`src/rtl/rca_operand_sequencer.sv`:
```
// -----------------------------------------------------------------------------
// rca_operand_sequencer
//
// Feeder and result-capture stage wrapped around an external, purely
// combinational WIDTH-bit ripple-carry adder.
//
//   * Deserialises operand A, then operand B, from a bit-serial valid/ready
//     stream (each operand LSB first).
//   * Holds both operands on a_out/b_out with op_valid high for SETTLE_CYCLES
//     cycles so the adder chain can settle.
//   * Captures {cout_in, sum_in} into a one-entry result slot that is offered
//     on a valid/ready result port.
//   * The next operand pair may be loaded while a result is still held. Only
//     the exit from SETTLE waits for the result slot to free.
//
// Parameters
//   WIDTH          operand width, must equal the adder width (4)
//   SETTLE_CYCLES  cycles op_valid is high before the adder is sampled (1..15)
//
// Ports
//   clk         clock; all state updates on the rising edge
//   rst         synchronous reset, active-high, highest priority
//   ser_valid   serial bit valid
//   ser_ready   a serial bit is accepted this cycle (LOAD_A or LOAD_B)
//   ser_bit     serial operand bit: A bits first, then B bits, LSB first
//   a_out       operand A to the adder (bit i drives Ai)
//   b_out       operand B to the adder (bit i drives Bi)
//   op_valid    a_out/b_out complete and stable
//   sum_in      adder sum S[WIDTH-1:0]
//   cout_in     adder carry-out
//   res_valid   res_data holds an unconsumed result
//   res_ready   downstream accepts the result
//   res_data    {Cout, S[WIDTH-1:0]}
//   busy        high unless idle in LOAD_A with no bits received
//   res_parity  (only with RCA_PARITY_EN defined) XOR of all res_data bits,
//               registered at capture together with res_data
//
// Optional feature macro: RCA_PARITY_EN
// -----------------------------------------------------------------------------
module rca_operand_sequencer #(
    parameter int WIDTH         = 4,
    parameter int SETTLE_CYCLES = 1
) (
    input  logic             clk,
    input  logic             rst,
    input  logic             ser_valid,
    output logic             ser_ready,
    input  logic             ser_bit,
    output logic [WIDTH-1:0] a_out,
    output logic [WIDTH-1:0] b_out,
    output logic             op_valid,
    input  logic [WIDTH-1:0] sum_in,
    input  logic             cout_in,
    output logic             res_valid,
    input  logic             res_ready,
    output logic [WIDTH:0]   res_data,
    output logic             busy
`ifdef RCA_PARITY_EN
    ,
    output logic             res_parity
`endif
);

    localparam int CNT_W = $clog2(WIDTH + 1);
    localparam logic [CNT_W-1:0] BIT_LAST    = CNT_W'(WIDTH - 1);
    localparam logic [3:0]       SETTLE_LAST = 4'(SETTLE_CYCLES - 1);

    typedef enum logic [1:0] {
        LOAD_A = 2'd0,
        LOAD_B = 2'd1,
        SETTLE = 2'd2
    } state_t;

    state_t           state, state_next;
    logic [CNT_W-1:0] bit_cnt, bit_cnt_next;
    logic [3:0]       settle_cnt, settle_cnt_next;
    logic [WIDTH-1:0] a_next, b_next;
    logic             op_valid_next;
    logic             res_valid_next;
    logic [WIDTH:0]   res_data_next;
    logic             xfer;
    logic             capture;

    // Ready is a pure decode of the registered state, so it never depends
    // combinationally on ser_valid.
    assign ser_ready = (state == LOAD_A) || (state == LOAD_B);
    assign xfer      = ser_valid && ser_ready;
    assign busy      = (state != LOAD_A) || (bit_cnt != '0);

    // ------------------------------------------------------------------
    // State and datapath registers
    // ------------------------------------------------------------------
    always_ff @(posedge clk) begin
        if (rst) begin
            state      <= LOAD_A;
            bit_cnt    <= '0;
            settle_cnt <= '0;
            a_out      <= '0;
            b_out      <= '0;
            op_valid   <= 1'b0;
            res_valid  <= 1'b0;
            res_data   <= '0;
        end else begin
            state      <= state_next;
            bit_cnt    <= bit_cnt_next;
            settle_cnt <= settle_cnt_next;
            a_out      <= a_next;
            b_out      <= b_next;
            op_valid   <= op_valid_next;
            res_valid  <= res_valid_next;
            res_data   <= res_data_next;
        end
    end

    // ------------------------------------------------------------------
    // Next-state and datapath decode
    // ------------------------------------------------------------------
    always_comb begin
        state_next      = state;
        bit_cnt_next    = bit_cnt;
        settle_cnt_next = settle_cnt;
        a_next          = a_out;
        b_next          = b_out;
        op_valid_next   = op_valid;
        res_valid_next  = res_valid;
        res_data_next   = res_data;
        capture         = 1'b0;

        // Drain first; a capture below in the same cycle overrides it so the
        // slot stays full with the new result.
        if (res_valid && res_ready) begin
            res_valid_next = 1'b0;
        end

        case (state)
            LOAD_A: begin
                if (xfer) begin
                    a_next = {ser_bit, a_out[WIDTH-1:1]};
                    if (bit_cnt == BIT_LAST) begin
                        bit_cnt_next = '0;
                        state_next   = LOAD_B;
                    end else begin
                        bit_cnt_next = bit_cnt + 1'b1;
                    end
                end
            end

            LOAD_B: begin
                if (xfer) begin
                    b_next = {ser_bit, b_out[WIDTH-1:1]};
                    if (bit_cnt == BIT_LAST) begin
                        bit_cnt_next    = '0;
                        settle_cnt_next = '0;
                        op_valid_next   = 1'b1;
                        state_next      = SETTLE;
                    end else begin
                        bit_cnt_next = bit_cnt + 1'b1;
                    end
                end
            end

            SETTLE: begin
                if (settle_cnt != SETTLE_LAST) begin
                    settle_cnt_next = settle_cnt + 4'd1;
                end else if (!res_valid || res_ready) begin
                    capture        = 1'b1;
                    res_data_next  = {cout_in, sum_in};
                    res_valid_next = 1'b1;
                    op_valid_next  = 1'b0;
                    state_next     = LOAD_A;
                end
                // otherwise stall here with op_valid held high
            end

            default: begin
                state_next = LOAD_A;
            end
        endcase
    end

`ifdef RCA_PARITY_EN
    // ------------------------------------------------------------------
    // Result parity, registered alongside res_data
    // ------------------------------------------------------------------
    logic res_parity_next;

    always_comb begin
        res_parity_next = res_parity;
        if (capture) begin
            res_parity_next = ^{cout_in, sum_in};
        end
    end

    always_ff @(posedge clk) begin
        if (rst) begin
            res_parity <= 1'b0;
        end else begin
            res_parity <= res_parity_next;
        end
    end
`endif

endmodule

```
`config.mk`:
```
export PLATFORM = ihp-sg13g2
export DESIGN_NAME = rca_operand_sequencer
export DESIGN_NICKNAME = d
export VERILOG_FILES = /design/src/rtl/rca_operand_sequencer.sv
export SDC_FILE = /design/constraint.sdc
export NUM_CORES = 1
export LEC_CHECK = 0
export BUFFER_PORTS_ARGS = -buffer_cell sg13g2_buf_1
export CAP_MARGIN = 5
export CORE_MARGIN = 20
export CORE_UTILIZATION = 49
export CTS_BUF_LIST = sg13g2_buf_2 sg13g2_buf_4 sg13g2_buf_8
export CTS_CLUSTER_SIZE = 7
export DETAILED_ROUTE_END_ITERATION = 7
export HOLD_SLACK_MARGIN = 0.02
export PLACE_DENSITY = 0.78
export SYNTH_ARGS = -nofsm -noshare
export SYNTH_HDL_FRONTEND = slang
export SYNTH_SLANG_ARGS = --single-unit
```
`constraint.sdc`:
```
create_clock -name clk -period 1 [get_ports clk]
set_input_delay 0.05 -clock clk [delete_from_list [all_inputs] [get_ports clk]]
set_output_delay 0.05 -clock clk [all_outputs]
set_load 0.02 [all_outputs]
```
# After elaboration in Yosys (flattened, before gate mapping)
# Cells that the tools add are included.
# W data, S select, Z words.
[totals]
register_bits = 24
latchBits = 0
ramBits = 0
rom_bits = 0
output_inout_bits = 17
wordCells = 61
memories = 0
[op_classes]
n_addsub = 2
n_mul = 0
div = 0
order_cmp = 0
n_eq_ne = 10
shifts = 0
n_mux = 21
bitwise = 1
reduce_logical = 19
[ops]
columns = ["op", "count"]
rows = [
  ["$mux W2", 6],
  ["$mux W4", 3],
  ["$ne A2 B2 Y1 const B", 5],
  ["$mux W1", 8],
  ["$pmux W4 S2", 1],
  ["$pmux W2 S3", 1],
  ["$reduce_and A2 Y1", 3],
  ["$reduce_and A6 Y1", 1],
  ["$reduce_and A5 Y1", 1],
  ["$add A4 B1 Y4 const B", 1],
  ["$ne A2 B1 Y1 const B", 2],
  ["$reduce_and A4 Y1", 1],
  ["$reduce_bool A2 Y1", 2],
  ["$reduce_bool A4 Y1", 1],
  ["$add A3 B1 Y3 const B", 1],
  ["$eq A3 B2 Y1 const B", 1],
  ["$logic_or A1 B1 Y1", 3],
  ["$mux W3", 1],
  ["$reduce_and A3 Y1", 1],
  ["$reduce_bool A3 Y1", 1],
  ["$eq A2 B1 Y1 const B", 1],
  ["$eq A2 B2 Y1 const B", 1],
  ["$logic_and A1 B1 Y1", 2],
  ["$logic_not A2 Y1", 1],
  ["other kinds (4)", 4],
]

# Longest topological paths before layout
# Gate-level depths: netlist of run 1.
[depth]
ltp_word = 5
depth_mapped = 5
depth_no_buf = 4

# Least setup slack after synthesis of run 1
# Ideal clock, no wire load.
[synth_timing]
kind = "register to register"
startpoint = "register settle_cnt[0]"
endpoint = "register res_data[0]"
setup_ps = 124
arrival_time_ps = 807
path_slack_ps = 69
stages_incl_launch_ff = 6
n_path_buf = 1
synth_period_minus_slack_ps = 931
path_cell_list = "dfrbpq_1 > nor4_2 > nand3_1 > buf_4 > mux2_1 > nor2b_1"
[synth_via]
elab_chain_len = 3
[synth_lines]
columns = ["element", "line_no", "source"]
rows = [
  ["start, declared", "76", "logic [3:0] settle_cnt, settle_cnt_next;"],
  ["start signal, assigned", "106", "settle_cnt <= settle_cnt_next;"],
  ["$reduce_bool A4 Y1", "163", "if (settle_cnt != SETTLE_LAST) begin"],
  ["$not A1 Y1 (no source line)", "--", ""],
  ["$reduce_and A3 Y1 (no source line)", "--", ""],
  ["end signal, assigned", "111", "res_data <= res_data_next;"],
  ["end, declared", "56", "output logic [WIDTH:0] res_data,"],
]
# Every way passes these cells.
# A chain may end at the register's enable or synchronous reset.

# Worst setup path in the final report of run 1
[layout_timing]
startpoint = "register settle_cnt[2]"
endpoint = "register res_data[3]"
# The elaborated chain is that of the path after synthesis.

==> results of run 1 <==
[Yosys cell counts]
master / number / share of area [%]
buf_4: 1 / 0.71
tiehi: 1 / 0.36
mux2_1: 5 / 4.5
and2_1: 1 / 0.45
buf_2: 1 / 0.45
buf_8: 1 / 1.2
a21oi_1: 15 / 6.7
nor3_1: 3 / 1.3
nor2_1: 2 / 0.71
nor4_2: 1 / 1.1
nand3_1: 11 / 4.9
nand2_1: 13 / 4.6
nand4_1: 2 / 1.1
nand2b_1: 7 / 3.1
nor2b_2: 3 / 1.9
buf_1: 3 / 1.1
dfrbpq_1: 24 / 58
or3_2: 1 / 0.71
nor2b_1: 5 / 2.2
inv_1: 3 / 0.80
a21o_1: 1 / 0.62
xor2_1: 3 / 2.1
or2_1: 2 / 0.89
xnor2_1: 1 / 0.71
[flip-flops by register name, indices dropped and copies added (netlist names)]
register / cells
res_data: 5
bit_cnt: 3
settle_cnt: 4
op_valid: 1
state: 2
b_out: 4
a_out: 4
res_valid: 1
[layout make-up]
class / instances / area [sq um]
tie cells: 24 / 174
inverters: 3 / 16.3
repair buffers: 41 / 314
multi-input cells: 76 / 766
clock buffers: 5 / 45.4
flip-flops and latches: 24 / 1180
fillers: 216 / 1370
[where the power goes]
group          switching (mW)  total [mW]  internal [mW]
clock                   0.182       0.282          0.100
sequential            0.00694        1.31           1.30
combinational          0.0456      0.0771         0.0314
total                   0.235        1.67           1.43
[logic make-up (layout without fill, tap and decap cells)]
kind of cell | after synthesis | after routing | synth area share [%]
DFF | 24 | 24 | 57.8
xor gates and xnor gates | 4 | 4 | 2.85
and+or+nand+nor | 51 | 51 | 23.0
AOI/OAI and AO/OA | 16 | 16 | 7.31
buffers and inverters | 9 | 49 | 4.19
muxes | 5 | 5 | 4.46
other | 1 | 24 | 0.357
[worst max-delay path, stage by stage (launching register included)]
cell      delay (ns)
dfrbpq_1        0.22
nor4_2          0.15
nand3_1         0.11
buf_4           0.11
mux2_1          0.13
nor2b_1         0.10
[worst min path at each step]
| stage | from | to | slack (ns) |
|---|---|---|---|
| floorplan | ser_bit | a_out[3]$_SDFFE_PP0P_ | 0.16 |
| global placement | rst | state[1]$_SDFFE_PP0P_ | 0.23 |
| detailed placement | rst | state[1]$_SDFFE_PP0P_ | 0.24 |
| CTS | rst | state[1]$_SDFFE_PP0P_ | 0.03 |
| global route | ser_bit | b_out[3]$_SDFFE_PP0P_ | 0.03 |
| finish | ser_bit | b_out[3]$_SDFFE_PP0P_ | 0.04 |
[through the flow]
step	instance area (sq um)	total power, mW	util [%]	setup WS (ns)
global route	2490	1.73	64.5	0.00527
CTS	2450	1.68	63.6	0.0323
floorplan	2200	1.39	-	0.0685
global placement	2410	1.41	62.4	0.0798
finish	2490	1.67	64.5	0.0575
detailed placement	2410	1.41	62.4	0.0602
[metal layers]
metal | up-vias | GRT usage [%] | part of all wire, %
Metal5 | - | 0 | 0
Metal4 | 0 | 0 | 0.36
Metal2 | 361 | 12.9 | 62
Metal1 | 488 | - | -
Metal3 | 4 | 6.60 | 38
[what timing repair did]
item / 4_1_cts / 5_1_grt
hold endpoints to repair: 0 / 1
resized for setup: 0 / 1
hold buffers: 0 / 1
setup buffers: 0 / 2
endpoints found under the setup margin: 0 / 5
==> flow_metrics.env, run 1 <==
export IMPL_initial_core_util_pct=52.7
export IMPL_core_sq_um=3860
export IMPL_drv_fanout=0
export IMPL_worstPathMaxFanout=6
export IMPL_hpwl_mm=2.63
export IMPL_peakVddDrop_v=0.00388
export IMPL_final_nets=185
export IMPL_die_h_um=104
export IMPL_rsz0062_at_grt="no"
export IMPL_grt_pass1_wl_mm=5.49
export IMPL_grt_max_degree=9
export IMPL_drive_above_1_share_pct=6.36
export IMPL_final_cells=173
export IMPL_grt_antenna_before_repair=0
export IMPL_rrSetupSlack_ns=0.06
export IMPL_vias_per_cell=4.93
export IMPL_syn_inst=110
export IMPL_portBuffers=26
export IMPL_hold_viol_final=0
export IMPL_fin_crit_sh_pct=94.2
export IMPL_layout_common_cells="buf_1 (39), dfrbpq_1 (24), tiehi (24)"
export IMPL_cts_root_buf="buf_2"
export IMPL_arrival_ns=1.01
export IMPL_yosys_cell_types_count=24
export IMPL_htree_levels=2
export IMPL_layout_commonest_cell="buf_1"
export IMPL_tap_cells=0
export IMPL_cp_startpoint="settle_cnt[2]$_SDFFE_PP0P_"
export IMPL_synth_seq_cells=24
export IMPL_cts_tree="done"
export IMPL_postRouteAntennaNets=0
export IMPL_vias=853
export IMPL_overflow=0
export IMPL_r2r_start="settle_cnt[2]$_SDFFE_PP0P_"
export IMPL_power_density_nw_per_um2=670
export IMPL_drt_iter0_drc=29
export IMPL_clk_pin_slew_ns=0.06
export IMPL_startpoint_type="flip-flop"
export IMPL_clock_skew_ns=0.00297
export IMPL_seq_area_frac_synth_pct=57.8
export IMPL_synth_area_per_cell_sq_um=18.5
export IMPL_areaGrowthSynthToFinish_pct=22.5
export IMPL_setup_tns_ns=0
export IMPL_dieArea_sq_um=10900
export IMPL_drt_pre_antenna_iters=4
export IMPL_clock_latency_ns=0.20
export IMPL_drv_cap=0
export IMPL_io_pins=27
export IMPL_numCtsBuffers=5
export IMPL_cts_sinks=24
export IMPL_maxSlewHeadroom_pct=94.0
export IMPL_grtUsageTotal_pct=4.67
export IMPL_gp_congestion=0.496
export IMPL_setup_viol=0
export IMPL_cp_required_ns=1.07
export IMPL_crit_path_end="res_data[3]$_SDFFE_PP0P_"
export IMPL_cts_buffer_depth=2
export IMPL_status="completed"
export IMPL_reg2reg_depth=5
export IMPL_hold_path_depth=3
export IMPL_hold_class="in -> reg"
export IMPL_dr_wl_metal3_mm=1.25
export IMPL_wl_metal4_um=12
export IMPL_hold_ws_ns=0.0355
export IMPL_dpl_cell_count=165
export IMPL_worst_pin_slew_ns=0.151
export IMPL_wl_mm=3.30
export IMPL_metal2Wirelength_mm=2.04
export IMPL_p_leak_nw=92.1
export IMPL_fp_row_count=16
export IMPL_grt_pass1_vias=902
export IMPL_syn_area_sq_um=2030
export IMPL_worstSetupPathType="reg -> reg"
export IMPL_wl_per_cell_um=19.1
export IMPL_period_needed_ns=0.942
export IMPL_fmax_mhz=1060
export IMPL_finalMaxSlewViolations=0
export IMPL_fp_dieW_um=104
export IMPL_antenna_cells=0
export IMPL_r2r_end="res_data[3]$_SDFFE_PP0P_"
export IMPL_drc=0
export IMPL_yosysWarnings=1
export IMPL_end_kind="flip-flop"
Note: power is estimated with default switching activity, not from simulation.
==> inputs of run 2 (changes only) <==
--- a/config.mk
+++ b/config.mk
@@ -13,7 +13,7 @@
 export CTS_CLUSTER_SIZE = 7
 export DETAILED_ROUTE_END_ITERATION = 7
 export HOLD_SLACK_MARGIN = 0.02
-export PLACE_DENSITY = 0.78
+export PLACE_DENSITY = 0.8
 export SYNTH_ARGS = -nofsm -noshare
 export SYNTH_HDL_FRONTEND = slang
 export SYNTH_SLANG_ARGS = --single-unit
==> flow_metrics.env, run 2 (synthesized netlist as in run 1, its figures left out) <==
export IMPL_dpl_cell_count=162
export IMPL_power_density_nw_per_um2=677
export IMPL_drc=0
export IMPL_arrival_ns=1.04
export IMPL_hpwl_mm=2.61
export IMPL_antenna_cells=0
export IMPL_final_cells=170
export IMPL_fp_row_count=16
export IMPL_final_area_sq_um=2490
export IMPL_regArea_sq_um=1180
export IMPL_cts_buffer_depth=2
export IMPL_maxSlewHeadroom_pct=94.4
export IMPL_setup_tns_ns=0
export IMPL_final_nets=182
export IMPL_clock_skew_ns=0.00879
export IMPL_startpoint_type="flip-flop"
export IMPL_portBuffers=26
export IMPL_drv_fanout=0
export IMPL_wl_mm=3.42
export IMPL_worstPathMaxFanout=6
export IMPL_status="completed"
export IMPL_clk_pin_slew_ns=0.07
export IMPL_end_kind="flip-flop"
export IMPL_io_pins=27
export IMPL_postRouteAntennaNets=0
export IMPL_cts_root_buf="buf_2"
export IMPL_peakVddDrop_v=0.00464
export IMPL_worstSetupPathType="reg -> reg"
export IMPL_dieArea_sq_um=10900
export IMPL_gp_congestion=0.505
export IMPL_vias=864
export IMPL_grtUsageTotal_pct=4.89
export IMPL_die_h_um=104
export IMPL_cts_sinks=24
export IMPL_top_usage_layer="Metal2"
export IMPL_largest_register_ffs=5
export IMPL_hold_viol_final=0
export IMPL_fin_crit_sh_pct=96.6
export IMPL_core_sq_um=3860
export IMPL_wl_per_cell_um=20.1
export IMPL_drive_above_1_share_pct=10.0
export IMPL_p_leak_nw=94.3
export IMPL_place_area_sq_um=2390
export IMPL_overflow=0
export IMPL_initial_core_util_pct=52.7
export IMPL_drt_iter0_drc=33
export IMPL_finalMaxSlewViolations=0
export IMPL_cts_tree="done"
export IMPL_final_core_util_pct=64.4
export IMPL_grt_pass1_vias=888
export IMPL_layout_commonest_cell="buf_1"
export IMPL_layout_common_cells="buf_1 (34), tiehi (24), dfrbpq_1 (21)"
export IMPL_multi_input_area_sq_um=773
export IMPL_hold_class="in -> reg"
export IMPL_largest_register="res_data"
export IMPL_drv_cap=0
export IMPL_hold_ws_ns=0.0653
export IMPL_fillers=209
export IMPL_setup_viol=0
export IMPL_period_needed_ns=0.966
export IMPL_worst_pin_slew_ns=0.140
export IMPL_grt_use_metal3_pct=5.93
export IMPL_numCtsBuffers=5
export IMPL_vias_per_cell=5.08
export IMPL_tap_cells=0
export IMPL_use_metal4_pct=0
export IMPL_grt_antenna_before_repair=0
export IMPL_areaGrowthSynthToFinish_pct=22.2
export IMPL_fmax_mhz=1030
export IMPL_drt_pre_antenna_iters=4
export IMPL_grtUsagemetal2_pct=14.9
export IMPL_grt_max_degree=9
export IMPL_clock_latency_ns=0.20
export IMPL_fp_dieW_um=104
export IMPL_htree_levels=2
export IMPL_cp_required_ns=1.08
export IMPL_grt_pass1_wl_mm=5.61
run 2: changes by cell type in the layout (fill, tap and decap cells not counted):
| cell | previous run | this run |
|---|---|---|
| buf_1 | 39 | 34 |
| dfrbpq_1 | 24 | 21 |
| dfrbpq_2 | 0 | 3 |
| buf_2 | 5 | 7 |
| nor3_1 | 3 | 2 |
| nor3_2 | 0 | 1 |
run 2: critical path: stages, from the launching register on:
cell and delay [ns]:
dfrbpq_2 0.22, nor4_2 0.17, nand3_1 0.12, buf_4 0.11, mux2_1 0.14, nor2b_1 0.09
run 2: power by group:
group / internal (mW) / switching (mW) / total, mW
clock network: 0.100 / 0.192 / 0.293
registers: 1.30 / 0.00740 / 1.31
logic: 0.0336 / 0.0459 / 0.0795
total: 1.44 / 0.246 / 1.68
run 2: timing repair:
| item | 4_1_cts | 5_1_grt |
|---|---|---|
| resized for setup | 0 | 7 |
| endpoints found under the hold margin | 2 | 0 |
| hold buffers | 1 | 0 |
| endpoints found under the setup margin | 1 | 9 |
| setup buffers | 2 | 0 |
run 2: worst paths after layout:
| path | startpoint | endpoint | slack [ns] | cells past startpoint |
|---|---|---|---|---|
| max reg2reg | settle_cnt[1]$_SDFFE_PP0P_ | res_data[0]$_SDFFE_PP0P_ | 0.03 | 5 |
| min reg2reg | bit_cnt[2]$_SDFFE_PP0P_ | bit_cnt[2]$_SDFFE_PP0P_ | 0.29 | 2 |
| max | settle_cnt[1]$_SDFFE_PP0P_ | res_data[0]$_SDFFE_PP0P_ | 0.03 | 5 |
| min | rst | state[1]$_SDFFE_PP0P_ | 0.07 | 2 |
run 2: final cells by class:
type	instances	share of cell area, %
Clock buffer	5	1.82
Sequential cell	24	47.5
Inverter	3	0.657
Timing Repair Buffer	38	11.9
Multi-Input combinational cell	76	31.1
Tie cell	24	7.01
run 2: layer usage:
| layer | wire length [um] | share of wire, % | vias up |
|---|---|---|---|
| Metal5 | 0 | 0 | - |
| Metal4 | 150 | 4.4 | 0 |
| Metal2 | 2020 | 59 | 362 |
| Metal3 | 1250 | 37 | 19 |
| Metal1 | - | - | 483 |
run 2: stage by stage:
| stage | setup WS, ns | total power [mW] |
|---|---|---|
| floorplan | 0.0685 | 1.39 |
| global placement | 0.0634 | 1.41 |
| detailed placement | 0.0304 | 1.41 |
| CTS | 0.00852 | 1.69 |
| global route | -0.0407 | 1.73 |
| finish | 0.0336 | 1.68 |
==> inputs of run 3 (changes only) <==
==> constraint.sdc (replaced) <==
create_clock -name clk -period 1.06 [get_ports clk]
set_input_delay 0.053 -clock clk [delete_from_list [all_inputs] [get_ports clk]]
set_output_delay 0.053 -clock clk [all_outputs]
set_load 0.02 [all_outputs]
==> flow_metrics.env, run 3 (synthesized netlist as in run 1, its figures left out) <==
export IMPL_reg2reg_depth=5
export IMPL_worstPathMaxFanout=6
export IMPL_hold_viol_final=0
export IMPL_arrival_ns=1.05
export IMPL_initial_core_util_pct=52.7
export IMPL_clock_latency_ns=0.20
export IMPL_io_pins=27
export IMPL_clk_pin_slew_ns=0.07
export IMPL_tap_cells=0
export IMPL_grt_antenna_before_repair=0
export IMPL_r2r_start="settle_cnt[0]$_SDFFE_PP0P_"
export IMPL_power_density_nw_per_um2=636
export IMPL_p_sw_share_pct=14.1
export IMPL_place_area_sq_um=2390
export IMPL_fin_crit_sh_pct=92.4
export IMPL_cpPeakStageDelay_ns=0.22
export IMPL_switching_power_mw=0.221
export IMPL_period_needed_ns=0.980
export IMPL_final_core_util_pct=64.1
export IMPL_cpMaxStageDelayCell="dfrbpq_2"
export IMPL_end_kind="flip-flop"
export IMPL_cp_required_ns=1.13
export IMPL_portBuffers=26
export IMPL_cts_buffer_depth=2
export IMPL_p_leak_nw=93.7
export IMPL_gp_congestion=0.498
export IMPL_rrSetupSlack_ns=0.08
export IMPL_layout_common_cells="buf_1 (34), tiehi (24), dfrbpq_1 (22)"
export IMPL_numCtsBuffers=5
export IMPL_drc=0
export IMPL_fp_dieW_um=104
export IMPL_hpwl_mm=2.74
export IMPL_overflow=0
export IMPL_crit_path_end="res_data[0]$_SDFFE_PP0P_"
export IMPL_wl_mm=3.38
export IMPL_rsz0062_at_grt="yes"
export IMPL_seqPwrFrac_pct=78.4
export IMPL_clock_skew_ns=0.0111
export IMPL_wl_per_cell_um=19.9
export IMPL_clkPwrFrac_pct=16.8
export IMPL_startpoint_type="flip-flop"
export IMPL_vias=844
export IMPL_largest_register_ffs=5
export IMPL_grt_max_degree=9
export IMPL_grt_pass1_wl_mm=5.46
export IMPL_grt_pass1_vias=869
export IMPL_grtUsageTotal_pct=4.73
export IMPL_worst_pin_slew_ns=0.152
export IMPL_critPathTopFamily="simple AND/OR/NAND/NOR gates"
export IMPL_final_nets=182
export IMPL_drive_above_1_share_pct=8.82
export IMPL_finalMaxSlewViolations=0
export IMPL_peakVddDrop_v=0.00518
export IMPL_areaGrowthSynthToFinish_pct=21.8
export IMPL_maxSlewHeadroom_pct=93.9
export IMPL_drv_cap=0
export IMPL_setup_viol=0
export IMPL_cts_tree="done"
export IMPL_cts_root_buf="buf_2"
export IMPL_drv_fanout=0
export IMPL_fp_row_count=16
export IMPL_r2r_end="res_data[0]$_SDFFE_PP0P_"
export IMPL_final_area_sq_um=2480
export IMPL_drt_pre_antenna_iters=4
export IMPL_cp_startpoint="settle_cnt[0]$_SDFFE_PP0P_"
export IMPL_dieArea_sq_um=10900
export IMPL_crit_chain="nor4_2 > nand3_1 > buf_4 > mux2_1 > nor2b_1"
export IMPL_largest_register="res_data"
export IMPL_core_sq_um=3860
export IMPL_vias_per_cell=4.96
export IMPL_postRouteAntennaNets=0
export IMPL_fmax_mhz=1020
export IMPL_power_frac_comb_pct=4.7
export IMPL_htree_levels=2
export IMPL_die_h_um=104
export IMPL_worstSetupPathType="reg -> reg"
export IMPL_cts_sinks=24
export IMPL_intPower_mw=1.35
export IMPL_hold_class="in -> reg"
export IMPL_antenna_cells=0
export IMPL_cp_num_cells=5
export IMPL_status="completed"
export IMPL_worst_path_buf_inv=1
export IMPL_layout_commonest_cell="buf_1"
export IMPL_drt_iter0_drc=33
## run 3: cell count changes in the layout (fill, tap and decap cells not counted)
cell / before / now
nor3_2: 1 / 0
dfrbpq_1: 21 / 22
nor3_1: 2 / 3
dfrbpq_2: 3 / 2
## run 3: worst min path at each step
stage | startpoint | end | slack, ns | cells past startpoint
2_1_floorplan | ser_bit | a_out[3]$_SDFFE_PP0P_ | 0.16 | 2
3_3_place_gp | ser_bit | a_out[3]$_SDFFE_PP0P_ | 0.23 | 3
5_1_grt | rst | state[1]$_SDFFE_PP0P_ | 0.06 | 2
3_5_place_dp | ser_bit | a_out[3]$_SDFFE_PP0P_ | 0.24 | 3
4_1_cts | ser_bit | a_out[3]$_SDFFE_PP0P_ | 0.02 | 3
6_report | rst | state[1]$_SDFFE_PP0P_ | 0.06 | 2
## run 3: final cells by class
class	instances	area, sq um
Clock buffer	5	45.4
Fill cell	213	1380
Inverter	3	16.3
Multi-Input combinational cell	76	766
Sequential cell	24	1180
Tie cell	24	174
Timing Repair Buffer	38	296
## run 3: stage by stage
| stage | setup TNS, ns | power (mW) | setup WS, ns | cells | hold slack (ns) |
|---|---|---|---|---|---|
| 6_report | 0 | 1.57 | 0.0805 | 170 | 0.0645 |
| 2_1_floorplan | 0 | 1.31 | 0.129 | 133 | 0.159 |
| 3_5_place_dp | -0.0153 | 1.33 | -0.00832 | 162 | 0.239 |
| 5_1_grt | -0.000550 | 1.62 | -0.000550 | 170 | 0.0634 |
| 3_3_place_gp | 0 | 1.33 | 0.0715 | 162 | 0.233 |
| 4_1_cts | 0 | 1.58 | 0.00973 | 167 | 0.0234 |
## run 3: timing repair
item / 4_1_cts / 5_1_grt
setup buffers: 0 / 2
pin swaps: 0 / 2
hold buffers: 0 / 1
gates resized for setup: 1 / 4
setup endpoints to repair: 5 / 6
endpoints found under the hold margin: 0 / 1
## run 3: power by group through the flow
stage | sequential [mW] | clock (mW) | combinational [mW]
6_report | 1.24 | 0.265 | 0.0746
5_1_grt | 1.23 | 0.302 | 0.0855
4_1_cts | 1.23 | 0.279 | 0.0710
3_5_place_dp | 1.26 | 0 | 0.0707
3_3_place_gp | 1.26 | 0 | 0.0687
2_1_floorplan | 1.26 | 0 | 0.0502
## run 3: per-layer routing
metal | up-vias | GRT usage (%) | part of all wire (%) | routed length, um
Metal1 | 485 | - | - | -
Metal2 | 343 | 13.5 | 62 | 2110
Metal3 | 16 | 6.40 | 35 | 1190
Metal4 | 0 | 0 | 2.3 | 77
Metal5 | - | 0 | 0 | 0
